**src/rtl/flappy_pkg.sv**
```systemverilog
// Shared Flappy Bird definitions: game state encoding and screen/bird widths.
package flappy_pkg;

  localparam int unsigned Y_W      = 10;   // bird_y width (pixel rows)
  localparam int unsigned V_W      = 6;    // signed velocity width
  localparam int unsigned SCREEN_H = 480;  // visible rows

  typedef enum logic [1:0] {
    IDLE,
    PLAY,
    DEAD
  } game_state_t;

endpackage

```
**src/rtl/bird_physics_if.sv**
```systemverilog
// Control/status bundle between the game top and the bird physics engine.
interface bird_physics_if;
  import flappy_pkg::*;

  logic                  ena;
  logic                  frame_tick;
  logic                  flap_btn;
  logic                  restart;
  logic                  collide;
  logic [Y_W-1:0]        bird_y;
  logic signed [V_W-1:0] bird_vel;
  logic                  alive;
  logic                  playing;
  logic                  died;

  modport master (
    output ena, frame_tick, flap_btn, restart, collide,
    input  bird_y, bird_vel, alive, playing, died
  );

  modport slave (
    input  ena, frame_tick, flap_btn, restart, collide,
    output bird_y, bird_vel, alive, playing, died
  );

endinterface

```
**src/rtl/flap_input_cond.sv**
```systemverilog
// Flap button conditioning: 2-FF synchronizer, optional debounce, rising-edge detect.
// Debounce is compiled in when FLAP_DEBOUNCE_EN is defined.
module flap_input_cond #(
`ifdef FLAP_DEBOUNCE_EN
  parameter int unsigned DEBOUNCE_CYCLES = 250000
`endif
) (
  input  logic clk_i,
  input  logic rst_ni,
  input  logic flap_btn_i,
  output logic flap_evt_o
);

  logic [1:0] sync_q;
  logic       level;
  logic       prev_q;

  // Synchronize the raw asynchronous button.
  always_ff @(posedge clk_i or negedge rst_ni) begin
    if (!rst_ni) sync_q <= 2'b00;
    else         sync_q <= {sync_q[0], flap_btn_i};
  end

`ifdef FLAP_DEBOUNCE_EN
  localparam int unsigned CntW = $clog2(DEBOUNCE_CYCLES + 1);

  logic [CntW-1:0] cnt_q, cnt_d;
  logic            level_q, level_d;

  // Level follows the synced input only after DEBOUNCE_CYCLES consecutive differing cycles.
  always_comb begin
    cnt_d   = cnt_q;
    level_d = level_q;
    if (sync_q[1] == level_q) begin
      cnt_d = '0;
    end else if (cnt_q == CntW'(DEBOUNCE_CYCLES - 1)) begin
      level_d = sync_q[1];
      cnt_d   = '0;
    end else begin
      cnt_d = cnt_q + 1'b1;
    end
  end

  // Debounce state.
  always_ff @(posedge clk_i or negedge rst_ni) begin
    if (!rst_ni) begin
      cnt_q   <= '0;
      level_q <= 1'b0;
    end else begin
      cnt_q   <= cnt_d;
      level_q <= level_d;
    end
  end

  assign level = level_q;
`else
  assign level = sync_q[1];
`endif

  // Previous level for rising-edge detection.
  always_ff @(posedge clk_i or negedge rst_ni) begin
    if (!rst_ni) prev_q <= 1'b0;
    else         prev_q <= level;
  end

  assign flap_evt_o = level & ~prev_q;

endmodule

```
**src/rtl/bird_physics.sv**
```systemverilog
// Bird vertical motion engine: IDLE/PLAY/DEAD FSM plus per-frame gravity/flap integrator.
// Optional flap debounce is enabled by defining FLAP_DEBOUNCE_EN.
module bird_physics
  import flappy_pkg::*;
#(
  parameter int unsigned Y_START  = 240,
  parameter int unsigned Y_CEIL   = 0,
  parameter int unsigned Y_FLOOR  = 464,
  parameter int unsigned GRAVITY  = 1,
  parameter int unsigned FLAP_VEL = 7,
  parameter int unsigned VMAX     = 8
`ifdef FLAP_DEBOUNCE_EN
  ,
  parameter int unsigned DEBOUNCE_CYCLES = 250000
`endif
) (
  input logic           clk,
  input logic           rst_n,
  bird_physics_if.slave bus
);

  game_state_t           state_q, state_d;
  logic [Y_W-1:0]        y_q, y_d;
  logic signed [V_W-1:0] vel_q, vel_d;
  logic                  pend_q, pend_d;
  logic                  died_q, died_d;
  logic                  flap_evt;

  logic signed [V_W:0]   vel_inc;
  logic signed [V_W-1:0] vel_n;
  logic signed [Y_W+1:0] y_n;

  flap_input_cond #(
`ifdef FLAP_DEBOUNCE_EN
    .DEBOUNCE_CYCLES(DEBOUNCE_CYCLES)
`endif
  ) u_flap_input_cond (
    .clk_i     (clk),
    .rst_ni    (rst_n),
    .flap_btn_i(bus.flap_btn),
    .flap_evt_o(flap_evt)
  );

  // Next-state, integrator and flap-pending logic.
  always_comb begin
    state_d = state_q;
    y_d     = y_q;
    vel_d   = vel_q;
    pend_d  = pend_q;
    died_d  = 1'b0;

    // A flap arriving on the tick cycle still applies to that tick.
    vel_inc = {vel_q[V_W-1], vel_q} + (V_W+1)'(GRAVITY);
    if (pend_q || flap_evt)                        vel_n = V_W'(0) - V_W'(FLAP_VEL);
    else if (vel_inc > $signed((V_W+1)'(VMAX)))    vel_n = V_W'(VMAX);
    else                                           vel_n = vel_inc[V_W-1:0];
    // Two extra bits keep the sum signed and free of wrap at both clamps.
    y_n = $signed({2'b00, y_q}) + $signed({{(Y_W+2-V_W){vel_n[V_W-1]}}, vel_n});

    if (bus.restart) begin
      state_d = IDLE;
      y_d     = Y_W'(Y_START);
      vel_d   = '0;
      pend_d  = 1'b0;
    end else if (bus.ena) begin
      unique case (state_q)
        IDLE: begin
          y_d   = Y_W'(Y_START);
          vel_d = '0;
          if (flap_evt) begin
            state_d = PLAY;
            pend_d  = 1'b1;
          end
        end
        PLAY: begin
          if (flap_evt) pend_d = 1'b1;
          if (bus.frame_tick) begin
            pend_d = 1'b0;
            if (bus.collide) begin
              state_d = DEAD;
              died_d  = 1'b1;
            end else if (y_n <= $signed((Y_W+2)'(Y_CEIL))) begin
              y_d   = Y_W'(Y_CEIL);
              vel_d = '0;
            end else if (y_n >= $signed((Y_W+2)'(Y_FLOOR))) begin
              y_d     = Y_W'(Y_FLOOR);
              vel_d   = '0;
              state_d = DEAD;
              died_d  = 1'b1;
            end else begin
              y_d   = y_n[Y_W-1:0];
              vel_d = vel_n;
            end
          end
        end
        DEAD: ;
        default: state_d = IDLE;
      endcase
    end
  end

  // State and integrator registers.
  always_ff @(posedge clk or negedge rst_n) begin
    if (!rst_n) begin
      state_q <= IDLE;
      y_q     <= Y_W'(Y_START);
      vel_q   <= '0;
      pend_q  <= 1'b0;
      died_q  <= 1'b0;
    end else begin
      state_q <= state_d;
      y_q     <= y_d;
      vel_q   <= vel_d;
      pend_q  <= pend_d;
      died_q  <= died_d;
    end
  end

  assign bus.bird_y   = y_q;
  assign bus.bird_vel = vel_q;
  assign bus.alive    = (state_q != DEAD);
  assign bus.playing  = (state_q == PLAY);
  assign bus.died     = died_q;

endmodule

```
**src/flat_wrapper.sv**
```systemverilog
// flat-port wrapper written by rule: the top's interface ports become plain ports
module bird_physics_flat import flappy_pkg::*;
#(
  parameter int unsigned Y_START  = 240,
  parameter int unsigned Y_CEIL   = 0,
  parameter int unsigned Y_FLOOR  = 464,
  parameter int unsigned GRAVITY  = 1,
  parameter int unsigned FLAP_VEL = 7,
  parameter int unsigned VMAX     = 8

)
  (clk, rst_n, bus_ena, bus_frame_tick, bus_flap_btn, bus_restart, bus_collide, bus_bird_y, bus_bird_vel, bus_alive, bus_playing, bus_died);
  bird_physics_if bus_i ();
  input logic clk;
  input logic rst_n;
  input wire logic [$bits(bus_i.ena)-1:0] bus_ena;
  input wire logic [$bits(bus_i.frame_tick)-1:0] bus_frame_tick;
  input wire logic [$bits(bus_i.flap_btn)-1:0] bus_flap_btn;
  input wire logic [$bits(bus_i.restart)-1:0] bus_restart;
  input wire logic [$bits(bus_i.collide)-1:0] bus_collide;
  output wire logic [$bits(bus_i.bird_y)-1:0] bus_bird_y;
  output wire logic [$bits(bus_i.bird_vel)-1:0] bus_bird_vel;
  output wire logic [$bits(bus_i.alive)-1:0] bus_alive;
  output wire logic [$bits(bus_i.playing)-1:0] bus_playing;
  output wire logic [$bits(bus_i.died)-1:0] bus_died;
  assign bus_i.ena = bus_ena;
  assign bus_i.frame_tick = bus_frame_tick;
  assign bus_i.flap_btn = bus_flap_btn;
  assign bus_i.restart = bus_restart;
  assign bus_i.collide = bus_collide;
  assign bus_bird_y = bus_i.bird_y;
  assign bus_bird_vel = bus_i.bird_vel;
  assign bus_alive = bus_i.alive;
  assign bus_playing = bus_i.playing;
  assign bus_died = bus_i.died;
  bird_physics #(.Y_START(Y_START), .Y_CEIL(Y_CEIL), .Y_FLOOR(Y_FLOOR), .GRAVITY(GRAVITY), .FLAP_VEL(FLAP_VEL), .VMAX(VMAX)) u_core (.clk(clk), .rst_n(rst_n), .bus(bus_i));
endmodule
```
**config.mk**
```make
export PLATFORM = asap7
export DESIGN_NAME = bird_physics_flat
export DESIGN_NICKNAME = d
export VERILOG_FILES = /design/src/rtl/flappy_pkg.sv /design/src/rtl/bird_physics_if.sv /design/src/rtl/flap_input_cond.sv /design/src/rtl/bird_physics.sv /design/src/flat_wrapper.sv
export SDC_FILE = /design/constraint.sdc
export NUM_CORES = 1
export LEC_CHECK = 0
export BUFFER_PORTS_ARGS = -buffer_cell BUFx2_ASAP7_75t_R
export CORE_UTILIZATION = 40
export CORNER = BC
export CTS_CLUSTER_DIAMETER = 25
export DETAILED_ROUTE_END_ITERATION = 16
export GPL_TIMING_DRIVEN = 0
export SYNTH_ARGS = -nofsm -noshare
export SYNTH_HDL_FRONTEND = slang
export SYNTH_SLANG_ARGS = --single-unit
```
**constraint.sdc**
```tcl
# times in ps, capacitances in fF
create_clock -name clk -period 360 [get_ports clk]
set_input_delay 36 -clock clk [delete_from_list [all_inputs] [get_ports clk]]
set_output_delay 36 -clock clk [all_outputs]
set_load 2 [all_outputs]
```
==> impl_results.md, run 1 <==
* Achievable clock frequency at approximately 2500 MHz
* # setup viols final at 18
* Gpl congestion at 0.5538
* Crit path capture type: register
* Total Power at 314.0 uW
* GRT Total Usage at ~7.3%
* CTS Buf Count at 3
* Area after DPL at between 30 and 40 sq um
* Min Tclk post-route at ~400 ps
* Unrepaired setup endpoints after global routing: true
* CTS tree: built
* Wire length on M4 at 51 microns
* Run status: finished, violations left
* Post-Synthesis Cells at ~240
* Post-Syn Area per Cell at roughly 0.13 sq um
* Die W at ~11 microns
* Hold Vio Cnt, Final at 0
* Initial core utilization at approximately two fifths
* HPWL after detailed placement at 531.4 microns
* Failing checks: negative setup slack
* M3 WL at around 370 microns
* Wl on M2 at 288 microns
* Critical path type: reg -> reg
* Most common cell after layout, fill and taps aside: BUFx2
* Synth warnings at 1
* Clk_skew at around 3.5 ps
* Core ar. at 76.05 sq um
* Synth unique cells at 42
* # IOs at 26
* DRT iter0 DRCs at between 50 and 60
* CTS H-tree lvls at 1
* Clock root buffer: BUFx2
* CP max FO at 6
* Clock Sinks at 22
* Share of the clock period used by the worst path at 110.3%
* CP startpoint kind: register
* Slew Limit Fails at 0
* Reg clk slew, reported paths at just under 30 ps
* Main synth FF type: DFFASRHQNx1
* Layout fillers at ~450
* LEAKAGE at about 0.025 uW
* Final Core Density at 52.01%
* Max_cap viols at 0
* Worst path required time at between 300 and 400 ps
* Min-Delay Path Class: in -> async
* Die Area at about 120 sq um
* Share of cells above drive strength 1 at between 40% and 50%
* DR DRC count at 0
* Final net count at around 330
* Number of buffers added on ports at 24
* Pwr dens at a little under 8000 nW/um^2
* Sequential area share after synthesis at around a quarter
* Least-Margin Pin Slew at approximately 88 ps
* CP arrival at between 400 and 500 ps
* Die H at ~11 microns
* Vias per inst at between 6 and 7
* Skew-Pair Late Insertion Delay at 36 ps
* Ys async rst share at 100.0%
* Area Overhead vs Synth at 26.78%
* Diodes inserted at 0
* Cell count of the worst reg-to-reg path at 16
* Vias at roughly 2700
* Avg WL per Cell at 1.841 microns
* First-pass GRT wire length at ~1100 microns
* Largest net degree at the start of global routing at 23
* Post-Route WL at a little over 700 microns
* Layout Cell Area excl Fill at roughly 40 sq um
* Vias in the first global route at roughly 2400
* Final antenna-violating net count at 0
* #FFs+latches synth at 22
* Global route overflow at 0
* DRT Pass-1 Iters at 4
* Clock Tree Buf Depth at 2
* Area of the mapped netlist at 31.20 sq um
* Maximum VDD drop at 1.705 mV
* Final WS setup at -37.24 ps
* Most frequent cells in the layout: BUFx2, BUFx3, INVx1
* Slew HR at 72.65%
* FP Rows at 32
[path summary, 6_finish.rpt]
| kind | from | endpoint | slack, ps |
|---|---|---|---|
| worst max-delay path | u_core.bus.bird_vel[3] | u_core.bus.bird_y[4] | -37 |
| worst min-delay path | rst_n | u_core.bus.bird_y[2] | 7 |
| worst max register to register | u_core.bus.bird_vel[3] | u_core.bus.bird_y[4] | -37 |
| worst min register to register | u_core.u_flap_input_cond.sync_q[0] | u_core.u_flap_input_cond.sync_q[1] | 33 |
| max in group asynchronous | rst_n | u_core.bus.bird_y[7] | 312 |
| min in group clk | bus_flap_btn | u_core.u_flap_input_cond.sync_q[0] | 8 |
[sequential cells by signal, summed over array words and instances, names as in the netlist]
| register | cells |
|---|---|
| u_core.u_flap_input_cond.sync_q | 2 |
| u_core.bus.bird_y | 9 |
| u_core.u_flap_input_cond.prev_q | 1 |
| u_core.pend_q | 1 |
| u_core.bus.bird_vel | 6 |
| u_core.bus.died | 1 |
| u_core.state_q | 2 |
[metal layers]
metal | part of all wire [%] | GRT usage (%)
M3 | 51 | 15.12
M6 | 0 | 0
M7 | 0 | 0
M5 | 1.4 | 1.319
M4 | 7.1 | 1.270
M2 | 40 | 17.44
[metrics by stage]
step	worst slack (ps)	TNS, ps	instances	hold slack [ps]
CTS	-39.71	-520.0	379	7.080
finish	-37.24	-495.5	389	7.125
detailed placement	-70.79	-1039	353	32.60
global route	-48.94	-722.5	389	5.131
global placement	-69.27	-1017	353	32.69
floorplan	-38.76	-483.1	265	10.21
[cell families (layout without fill, tap and decap cells)]
family | count (synthesis) | in the layout | synth area share, %
AND/OR/NAND/NOR | 89 | 89 | 26.54
other | 2 | 23 | 0.2804
buffers and inverters | 39 | 99 | 7.009
adder cells (fa/ha/maj) | 4 | 4 | 1.916
flip-flops | 22 | 22 | 26.73
AO/OA/AOI/OAI | 77 | 77 | 31.87
XOR/XNOR | 11 | 11 | 5.654
[worst max-delay path, cell delays in order, from the launching register on]
cell	delay, ps
DFFASRHQNx1	50
NAND2x1	16
AO21x1	16
AO21x2	19
INVx2	7
FAx1	31
AND2x2	20
OR3x1	12
AO211x2	23
NAND2x2	13
OR4x1	31
AND5x2	19
OR5x1	30
OR5x1	39
OA21x2	21
OR2x2	18
OA211x2	25
[report_power, final]
part	leakage (uW)	internal (uW)	switching, uW
clock network	0.000283	23.9	29.4
registers	0.00240	69.8	3.36
logic	0.0219	92.3	95.2
total	0.0246	186	128
[layout make-up]
cell class,count,area (sq um),share of cell area (%)
sequential,22,8.340,21.08
multi-input combinational,181,21.13,53.41
timing repair buffer,57,4.680,11.83
tap,64,1.866,4.718
inverter,27,1.239,3.133
tie,23,1.006,2.543
clock buffer,4,0.3937,0.9952
buffer,11,0.9040,2.285
[timing repair]
action | 4_1_cts | 5_1_grt
setup buffers | 21 | 11
gates cloned | 0 | 0
resized for setup | 4 | 4
pin swaps | 20 | 17
endpoints found under the hold margin | 1 | 0
hold buffers | 1 | 0
endpoints found under the setup margin | 18 | 18
[Yosys cell counts, drive strengths merged (4+ instances only)]
cell | number | area share [%]
INV | 27 | 3.8
DFFASRHQN | 22 | 27
NAND2 | 19 | 5.5
AO21 | 17 | 4.8
AND2 | 15 | 4.2
OR3 | 13 | 3.7
BUF | 12 | 3.2
AND3 | 11 | 3.1
OA21 | 10 | 3.3
XNOR2 | 9 | 4.6
NOR2 | 8 | 2.2
OA211 | 8 | 3.0
AO32 | 7 | 2.6
AOI21 | 6 | 2.2
OR4 | 6 | 2.0
AND4 | 5 | 1.6
AO221 | 5 | 2.3
OR2 | 5 | 1.4
AOI211 | 4 | 2.2
AOI221 | 4 | 2.6
OR5 | 4 | 1.5
Note: power is estimated with default switching activity, not from simulation.
==> run 2, diff against run 1 <==
--- a/config.mk
+++ b/config.mk
@@ -13,4 +13,6 @@
 export GPL_TIMING_DRIVEN = 0
 export SYNTH_ARGS = -nofsm -noshare
 export SYNTH_HDL_FRONTEND = slang
+export SYNTH_HIERARCHICAL = 1
+export SYNTH_MINIMUM_KEEP_SIZE = 0
 export SYNTH_SLANG_ARGS = --single-unit
==> impl_results.md, run 2 <==
* # setup viols final at 17 (was 18)
* Layout Cell Area excl Fill at 36.80 sq um (was 39.56 sq um)
* Skew-Pair Late Insertion Delay at 36 ps (about the same)
* DRT iter0 DRCs at 72 (was 58)
* CP arrival at 423 ps (was 430 ps)
* Maximum VDD drop at 1.536 mV (was 1.705 mV)
* FP Rows at 31 (was 32)
* Max FFs per register at 9 (unchanged)
* Worst path required time at 394 ps (was 393 ps)
* Unrepaired setup endpoints after global routing: true (unchanged)
* LEAKAGE at 0.02275 uW (was 0.02459 uW)
* Yosys top cell by area: DFFASRHQNx1 (unchanged)
* DRT Pass-1 Iters at 3 (was 4)
* Least-Margin Pin Slew at 83.07 ps (was 87.51 ps)
* Critical-path cell list: INVx3 > AND2x4 > INVx4 > AND2x4 > AO21x2 > FAx1 > INVx1 > OA21x2 > AO21x2 > NAND3x2 > AOI22x1 > OA211x2 > OR2x2 > OR4x1 > OA211x2 > AND3x4 > AO32x2 (was NAND2x1 > AO21x1 > AO21x2 > INVx2 > FAx1 > AND2x2 > OR3x1 > AO211x2 > NAND2x2 > OR4x1 > AND5x2 > OR5x1 > OR5x1 > OA21x2 > OR2x2 > OA211x2)
* Place WS at -56.18 ps (was -70.79 ps)
* Sequential area share after synthesis at 28.27% (was 26.73%)
* Failing checks: negative setup slack (unchanged)
* Synth top cells by count: INVx1, DFFASRHQNx1, NAND2x1 (unchanged)
* Synth unique cells at 45 (was 42)
* Max_cap viols at 0 (unchanged)
* CP max FO at 7 (was 6)
* Final net count at 320 (was 334)
* CP startpoint kind: register (unchanged)
* Share of the clock period used by the worst path at 108.0% (was 110.3%)
* Main synth FF type: DFFASRHQNx1 (unchanged)
* Area after DPL at 34.12 sq um (was 36.20 sq um)
* Slew Limit Fails at 0 (unchanged)
* Vias per inst at 6.681 (was 6.985)
* Final antenna-violating net count at 0 (unchanged)
* Most common cell after layout, fill and taps aside: INVx1 (was BUFx2)
* Final WS setup at -28.77 ps (was -37.24 ps)
* Most frequent cells in the layout: INVx1, BUFx2, BUFx3 (was BUFx2, BUFx3, INVx1)
* Post-Syn Area per Cell at 0.1239 sq um (was 0.1279 sq um)
* Vias in the first global route at 2294 (was 2395)
* Synth warnings at 34 (was 1)
* Clock root buffer: BUFx2 (unchanged)
* Largest net degree at the start of global routing at 23 (unchanged)
* Min Tclk post-route at 388.8 ps (was 397.2 ps)
* Post-synth top area share at 28.27% (was 26.73%)
* Global route overflow at 0 (unchanged)
* Clk_skew at 3.088 ps (was 3.464 ps)
* Crit path capture type: register (unchanged)
* CTS Buf Count at 3 (unchanged)
* Post-Synthesis Cells at 238 (was 244)
* Area of the mapped netlist at 29.50 sq um (was 31.20 sq um)
* Min-Delay Path Class: in -> reg (was in -> async)
* Most frequent cell after synthesis: INVx1 (unchanged)
* HPWL after detailed placement at 494.3 microns (was 531.4 microns)
* Area Overhead vs Synth at 24.77% (was 26.78%)
* Die W at 10.59 microns (was 10.83 microns)
* GR Util M4 at 1.524% (was 1.270%)
* CTS tree: built (unchanged)
* Crit path largest cell delay at 49 ps (was 50 ps)
* Vias at 2492 (was 2717)
* DR DRC count at 0 (unchanged)
* Initial core utilization at 41.30% (was 41.03%)
* Ys async rst share at 100.0% (unchanged)
* Pwr dens at 5185 nW/um^2 (was 7938 nW/um^2)
* #FFs+latches synth at 22 (unchanged)
* GR Util M3 at 14.80% (was 15.12%)
* Share of cells above drive strength 1 at 39.87% (was 45.23%)
* Number of buffers added on ports at 24 (unchanged)
* Diodes inserted at 0 (unchanged)
* Main area contributors after synthesis: DFFASRHQNx1, NAND2x1, XNOR2x2, AO21x1, INVx1 (was DFFASRHQNx1, NAND2x1, XNOR2x2, AO21x1, AND2x2)
* Hold Vio Cnt, Final at 0 (unchanged)
* GR Layer Usage M2 at 18.17% (was 17.44%)
* Post-Route WL at 672 microns (was 716 microns)
* Critical path type: reg -> reg (unchanged)
* Die Area at 112.1 sq um (was 117.3 sq um)
* CTS H-tree lvls at 1 (unchanged)
* Avg WL per Cell at 1.802 microns (was 1.841 microns)
* Clock Sinks at 22 (unchanged)
* Achievable clock frequency at 2572 MHz (was 2517 MHz)
* Die H at 10.59 microns (was 10.83 microns)
* Gpl congestion at 0.5520 (was 0.5538)
* First-pass GRT wire length at 1073 microns (was 1142 microns)
* Slew HR at 74.04% (was 72.65%)
* Run status: finished, violations left (unchanged)
* GRT Total Usage at 7.435% (was 7.282%)
* Slowest-stage cell, CP: DFFASRHQNx1 (unchanged)
* Clock Tree Buf Depth at 2 (unchanged)
* # IOs at 26 (unchanged)
* Core ar. at 71.41 sq um (was 76.05 sq um)
* Reg clk slew, reported paths at 29 ps (about the same)
* GR peak layer: M2 (unchanged)
-- run 2: cell count changes after synthesis, sizes merged, moves of 4 or more --
cell   delta
INV      +12
OAI21     +4
AO22      +5
OA21      -4
-- run 2: logic make-up (layout without fill, tap and decap cells) --
| logic type | Yosys count | after routing | synth area share [%] |
|---|---|---|---|
| other cells | 3 | 23 | 0.4449 |
| fa+ha+maj | 1 | 1 | 0.6920 |
| simple gates | 81 | 81 | 26.25 |
| flops | 22 | 22 | 28.27 |
| xor+xnor | 12 | 12 | 6.574 |
| buf+inv | 48 | 100 | 8.552 |
| compound gates | 71 | 72 | 29.21 |
-- run 2: stage by stage --
stage	hold slack (ps)	total power, uW	instances	setup TNS, ps	util (%)
after floorplan	10.21	120.9	258	-392.0	-
after global routing	5.274	197.4	373	-585.6	51.53
final	6.587	190.8	373	-416.7	51.53
after CTS	5.561	190.0	367	-365.6	50.80
after detailed placement	32.25	132.4	344	-809.0	47.77
after global placement	31.60	132.5	344	-789.9	47.77
-- run 2: critical path: cells and delay by family, from the launching register on --
kind	cells	cell delay, ps
DFF	1	49
buffers and inverters	3	29
adders and majority gates	1	22
and+or+nand+nor	6	121
AOI/OAI and AO/OA	7	161
-- run 2: metal layers --
layer  wire, microns  vias up  share of wire, %
M7                 0        -                 0
M6                 0        0                 0
M5                14        0               2.1
M4                45       19               6.7
M3               320      129                48
M2               291     1382                43
M1                 -      962                 -
-- run 2: layout make-up --
class / instances / area (sq um)
buffer: 7 / 0.5249
sequential: 22 / 8.340
fill: 413 / 34.61
clock buffer: 4 / 0.3937
inverter: 39 / 1.823
timing repair buffer: 50 / 4.010
multi-input combinational: 166 / 18.90
tap: 62 / 1.808
tie: 23 / 1.006
-- run 2: final timing paths --
kind / endpoint / start / slack, ps / cells past startpoint
max reg2reg: u_core/bus.bird_vel[1] / u_core/u_flap_input_cond/sync_q[1] / -29 / 17
max in group asynchronous: u_core/bus.bird_y[4] / rst_n / 314 / 1
max: u_core/bus.bird_vel[1] / u_core/u_flap_input_cond/sync_q[1] / -29 / 17
min reg2reg: u_core/u_flap_input_cond/sync_q[1] / u_core/u_flap_input_cond/sync_q[0] / 32 / 1
min: u_core/state_q[1] / bus_restart / 7 / 2
min in group asynchronous: u_core/state_q[0] / rst_n / 7 / 1
-- run 2: where the power goes --
group          switching [uW]  leakage, uW  internal (uW)
Sequential               1.60      0.00238           61.2
Clock                    29.8     0.000283           23.9
Combinational            41.0       0.0201           33.1
-- run 2: timing repair --
item | in CTS | in global routing
hold buffers | 1 | 0
cloned | 1 | 0
pin swaps | 20 | 9
setup buffers | 19 | 6
gates resized for setup | 3 | 0
endpoints found under the setup margin | 17 | 17
endpoints found under the hold margin | 1 | 0
==> run 3, diff against run 2 <==
--- a/config.mk
+++ b/config.mk
@@ -6,11 +6,12 @@
 export NUM_CORES = 1
 export LEC_CHECK = 0
 export BUFFER_PORTS_ARGS = -buffer_cell BUFx2_ASAP7_75t_R
-export CORE_UTILIZATION = 40
+export CORE_UTILIZATION = 50
 export CORNER = BC
 export CTS_CLUSTER_DIAMETER = 25
 export DETAILED_ROUTE_END_ITERATION = 16
 export GPL_TIMING_DRIVEN = 0
+export PLACE_DENSITY = 0.8
 export SYNTH_ARGS = -nofsm -noshare
 export SYNTH_HDL_FRONTEND = slang
 export SYNTH_HIERARCHICAL = 1
==> impl_results.md, run 3 (synthesis results as in run 2) <==
* Achievable clock frequency at 2565 MHz (was 2572 MHz)
* Share of cells above drive strength 1 at 38.61% (was 39.87%)
* Global route overflow at 0 (unchanged)
* Pwr dens at 5261 nW/um^2 (was 5185 nW/um^2)
* Failing checks: negative setup slack (unchanged)
* Critical path type: reg -> reg (unchanged)
* Die Area at 93.70 sq um (was 112.1 sq um)
* Initial core utilization at 51.24% (was 41.30%)
* Die H at 9.680 microns (was 10.59 microns)
* Avg WL per Cell at 1.794 microns (was 1.802 microns)
* Final WS setup at -29.84 ps (was -28.77 ps)
* Die W at 9.680 microns (was 10.59 microns)
* DR DRC count at 0 (unchanged)
* Run status: finished, violations left (unchanged)
* Reg clk slew, reported paths at 29 ps (about the same)
* # IOs at 26 (unchanged)
* Top Metal Used: M5 (unchanged)
* CP max FO at 7 (unchanged)
* CTS Buf Count at 3 (unchanged)
* Final net count at 312 (was 320)
* HPWL after detailed placement at 467.4 microns (was 494.3 microns)
* GRT Total Usage at 8.766% (was 7.435%)
* Most common cell after layout, fill and taps aside: INVx1 (unchanged)
* Comb power frac at 38.3% (was 38.9%)
* Maximum VDD drop at 1.428 mV (was 1.536 mV)
* Max FFs per register at 9 (unchanged)
* Psw at 72.08 uW (was 72.49 uW)
* Sw Ratio at 38.12% (was 37.99%)
* Worst path required time at 394 ps (about the same)
* Vias at 2546 (was 2492)
* Max_cap viols at 0 (unchanged)
* Number of buffers added on ports at 24 (unchanged)
* Placed cells at 338 (was 344)
* Min Tclk post-route at 389.8 ps (was 388.8 ps)
* Int Pwr at 117.0 uW (was 118.3 uW)
* CP startpoint kind: register (unchanged)
* CP arrival at 424 ps (was 423 ps)
* Most frequent cells in the layout: INVx1, BUFx2, DFFASRHQNx1, TIEHIx1, NAND2x1 (was INVx1, BUFx2, BUFx3)
* Vias per inst at 7.092 (was 6.681)
* Clk_skew at 2.879 ps (was 3.088 ps)
* CTS tree: built (unchanged)
* Clock Sinks at 22 (unchanged)
* Clock Tree Buf Depth at 2 (unchanged)
* Slew Limit Fails at 0 (unchanged)
* Unrepaired setup endpoints after global routing: true (unchanged)
* Clock root buffer: BUFx2 (unchanged)
* Share of the clock period used by the worst path at 108.3% (was 108.0%)
* FP Rows at 28 (was 31)
* M3 WL at 332 microns (was 320 microns)
* Wl on M2 at 225 microns (was 291 microns)
* Wire length on M4 at 67 microns (was 45 microns)
* Place WS at -54.70 ps (was -56.18 ps)
* Skew-Pair Late Insertion Delay at 36 ps (about the same)
* Gpl congestion at 0.5532 (was 0.5520)
* Area Overhead vs Synth at 21.85% (was 24.77%)
* Non-Filler Instances at 359 (was 373)
* Largest net degree at the start of global routing at 23 (unchanged)
* DRT iter0 DRCs at 35 (was 72)
* LEAKAGE at 0.02181 uW (was 0.02275 uW)
* CTS H-tree lvls at 1 (unchanged)
* Hold Vio Cnt, Final at 0 (unchanged)
* Slew HR at 71.95% (was 74.04%)
* Min-Delay Path Class: in -> reg (unchanged)
* Clock power share at 28.4% (was 28.2%)
* # setup viols final at 17 (unchanged)
* Post-Route WL at 644 microns (was 672 microns)
* Final antenna-violating net count at 0 (unchanged)
* Core ar. at 57.56 sq um (was 71.41 sq um)
* First-pass GRT wire length at 1040 microns (was 1073 microns)
* Crit path capture type: register (unchanged)
* Least-Margin Pin Slew at 89.75 ps (was 83.07 ps)
* Sequential share of power at 33.3% (was 32.9%)
* DRT Pass-1 Iters at 4 (was 3)
* Vias in the first global route at 2319 (was 2294)
* Diodes inserted at 0 (unchanged)
## run 3: cell types whose count changed in the layout (fill, tap and decap cells not counted), sizes merged
cell,previous run,this run
BUF,61,53
## run 3: power by group through the flow
stage | Clock, uW | Sequential, uW | Combinational, uW
after floorplan | 0 | 65.0 | 55.9
after global placement | 0 | 65.2 | 66.2
after detailed placement | 0 | 65.3 | 66.8
after CTS | 53.6 | 62.9 | 70.2
after global routing | 56.2 | 63.1 | 75.1
final | 53.8 | 62.9 | 72.4
## run 3: area by class of cell
class | instances | area (sq um)
fillers | 309 | 21.62
repair buffers | 42 | 3.310
multi-input cells | 166 | 18.91
inverters | 39 | 1.823
flip-flops and latches | 22 | 8.340
plain buffers | 7 | 0.5249
clock buffers | 4 | 0.3937
tie cells | 23 | 1.006
well taps | 56 | 1.633
## run 3: per-stage QoR
step	hold slack, ps	utilization, %	TNS [ps]	area, sq um	power [uW]
6_report	6.396	62.44	-432.3	35.94	189.1
5_1_grt	5.327	62.44	-619.0	35.94	194.4
4_1_cts	6.313	61.85	-340.6	35.60	186.6
3_5_place_dp	33.04	58.97	-785.3	33.94	132.1
3_3_place_gp	32.28	58.97	-747.1	33.94	131.4
2_1_floorplan	10.21	-	-392.0	30.56	120.9
## run 3: repair_timing
action / 4_1_cts / 5_1_grt
pin swaps: 20 / 12
cloned: 1 / 0
gates resized for setup: 2 / 2
hold buffers: 1 / 0
setup buffers: 14 / 3
endpoints found under the hold margin: 1 / 0
setup endpoints to repair: 17 / 17
## run 3: worst paths after layout
kind,endpoint,slack (ps),start,depth (start not counted)
max in group asynchronous,u_core/bus.bird_y[4],312,rst_n,1
setup reg to reg,u_core/bus.bird_vel[1],-30,u_core/u_flap_input_cond/sync_q[1],17
setup / recovery,u_core/bus.bird_vel[1],-30,u_core/u_flap_input_cond/sync_q[1],17
hold reg to reg,u_core/u_flap_input_cond/sync_q[1],33,u_core/u_flap_input_cond/sync_q[0],1
min in group asynchronous,u_core/bus.bird_y[2],7,rst_n,1
hold / removal,u_core/state_q[1],6,bus_restart,2
## run 3: per-layer routing
metal	global-route usage (%)	vias to the layer above
M7	0	-
M6	0	0
M5	2.114	0
M4	1.982	24
M3	18.48	183
M2	19.72	1394
M1	-	945
## run 3: critical path, cell delays in order, from the launching register on
cell	delay [ps]
DFFASRHQNx1	50
INVx3	9
AND2x4	17
INVx4	5
AND2x4	14
AO21x2	20
FAx1	23
INVx1	15
OA21x2	20
AO21x2	21
NAND3x2	20
OR5x1	20
AND4x1	26
OAI21x1	10
OR4x1	29
OA211x2	35
AND3x4	24
AO32x2	25
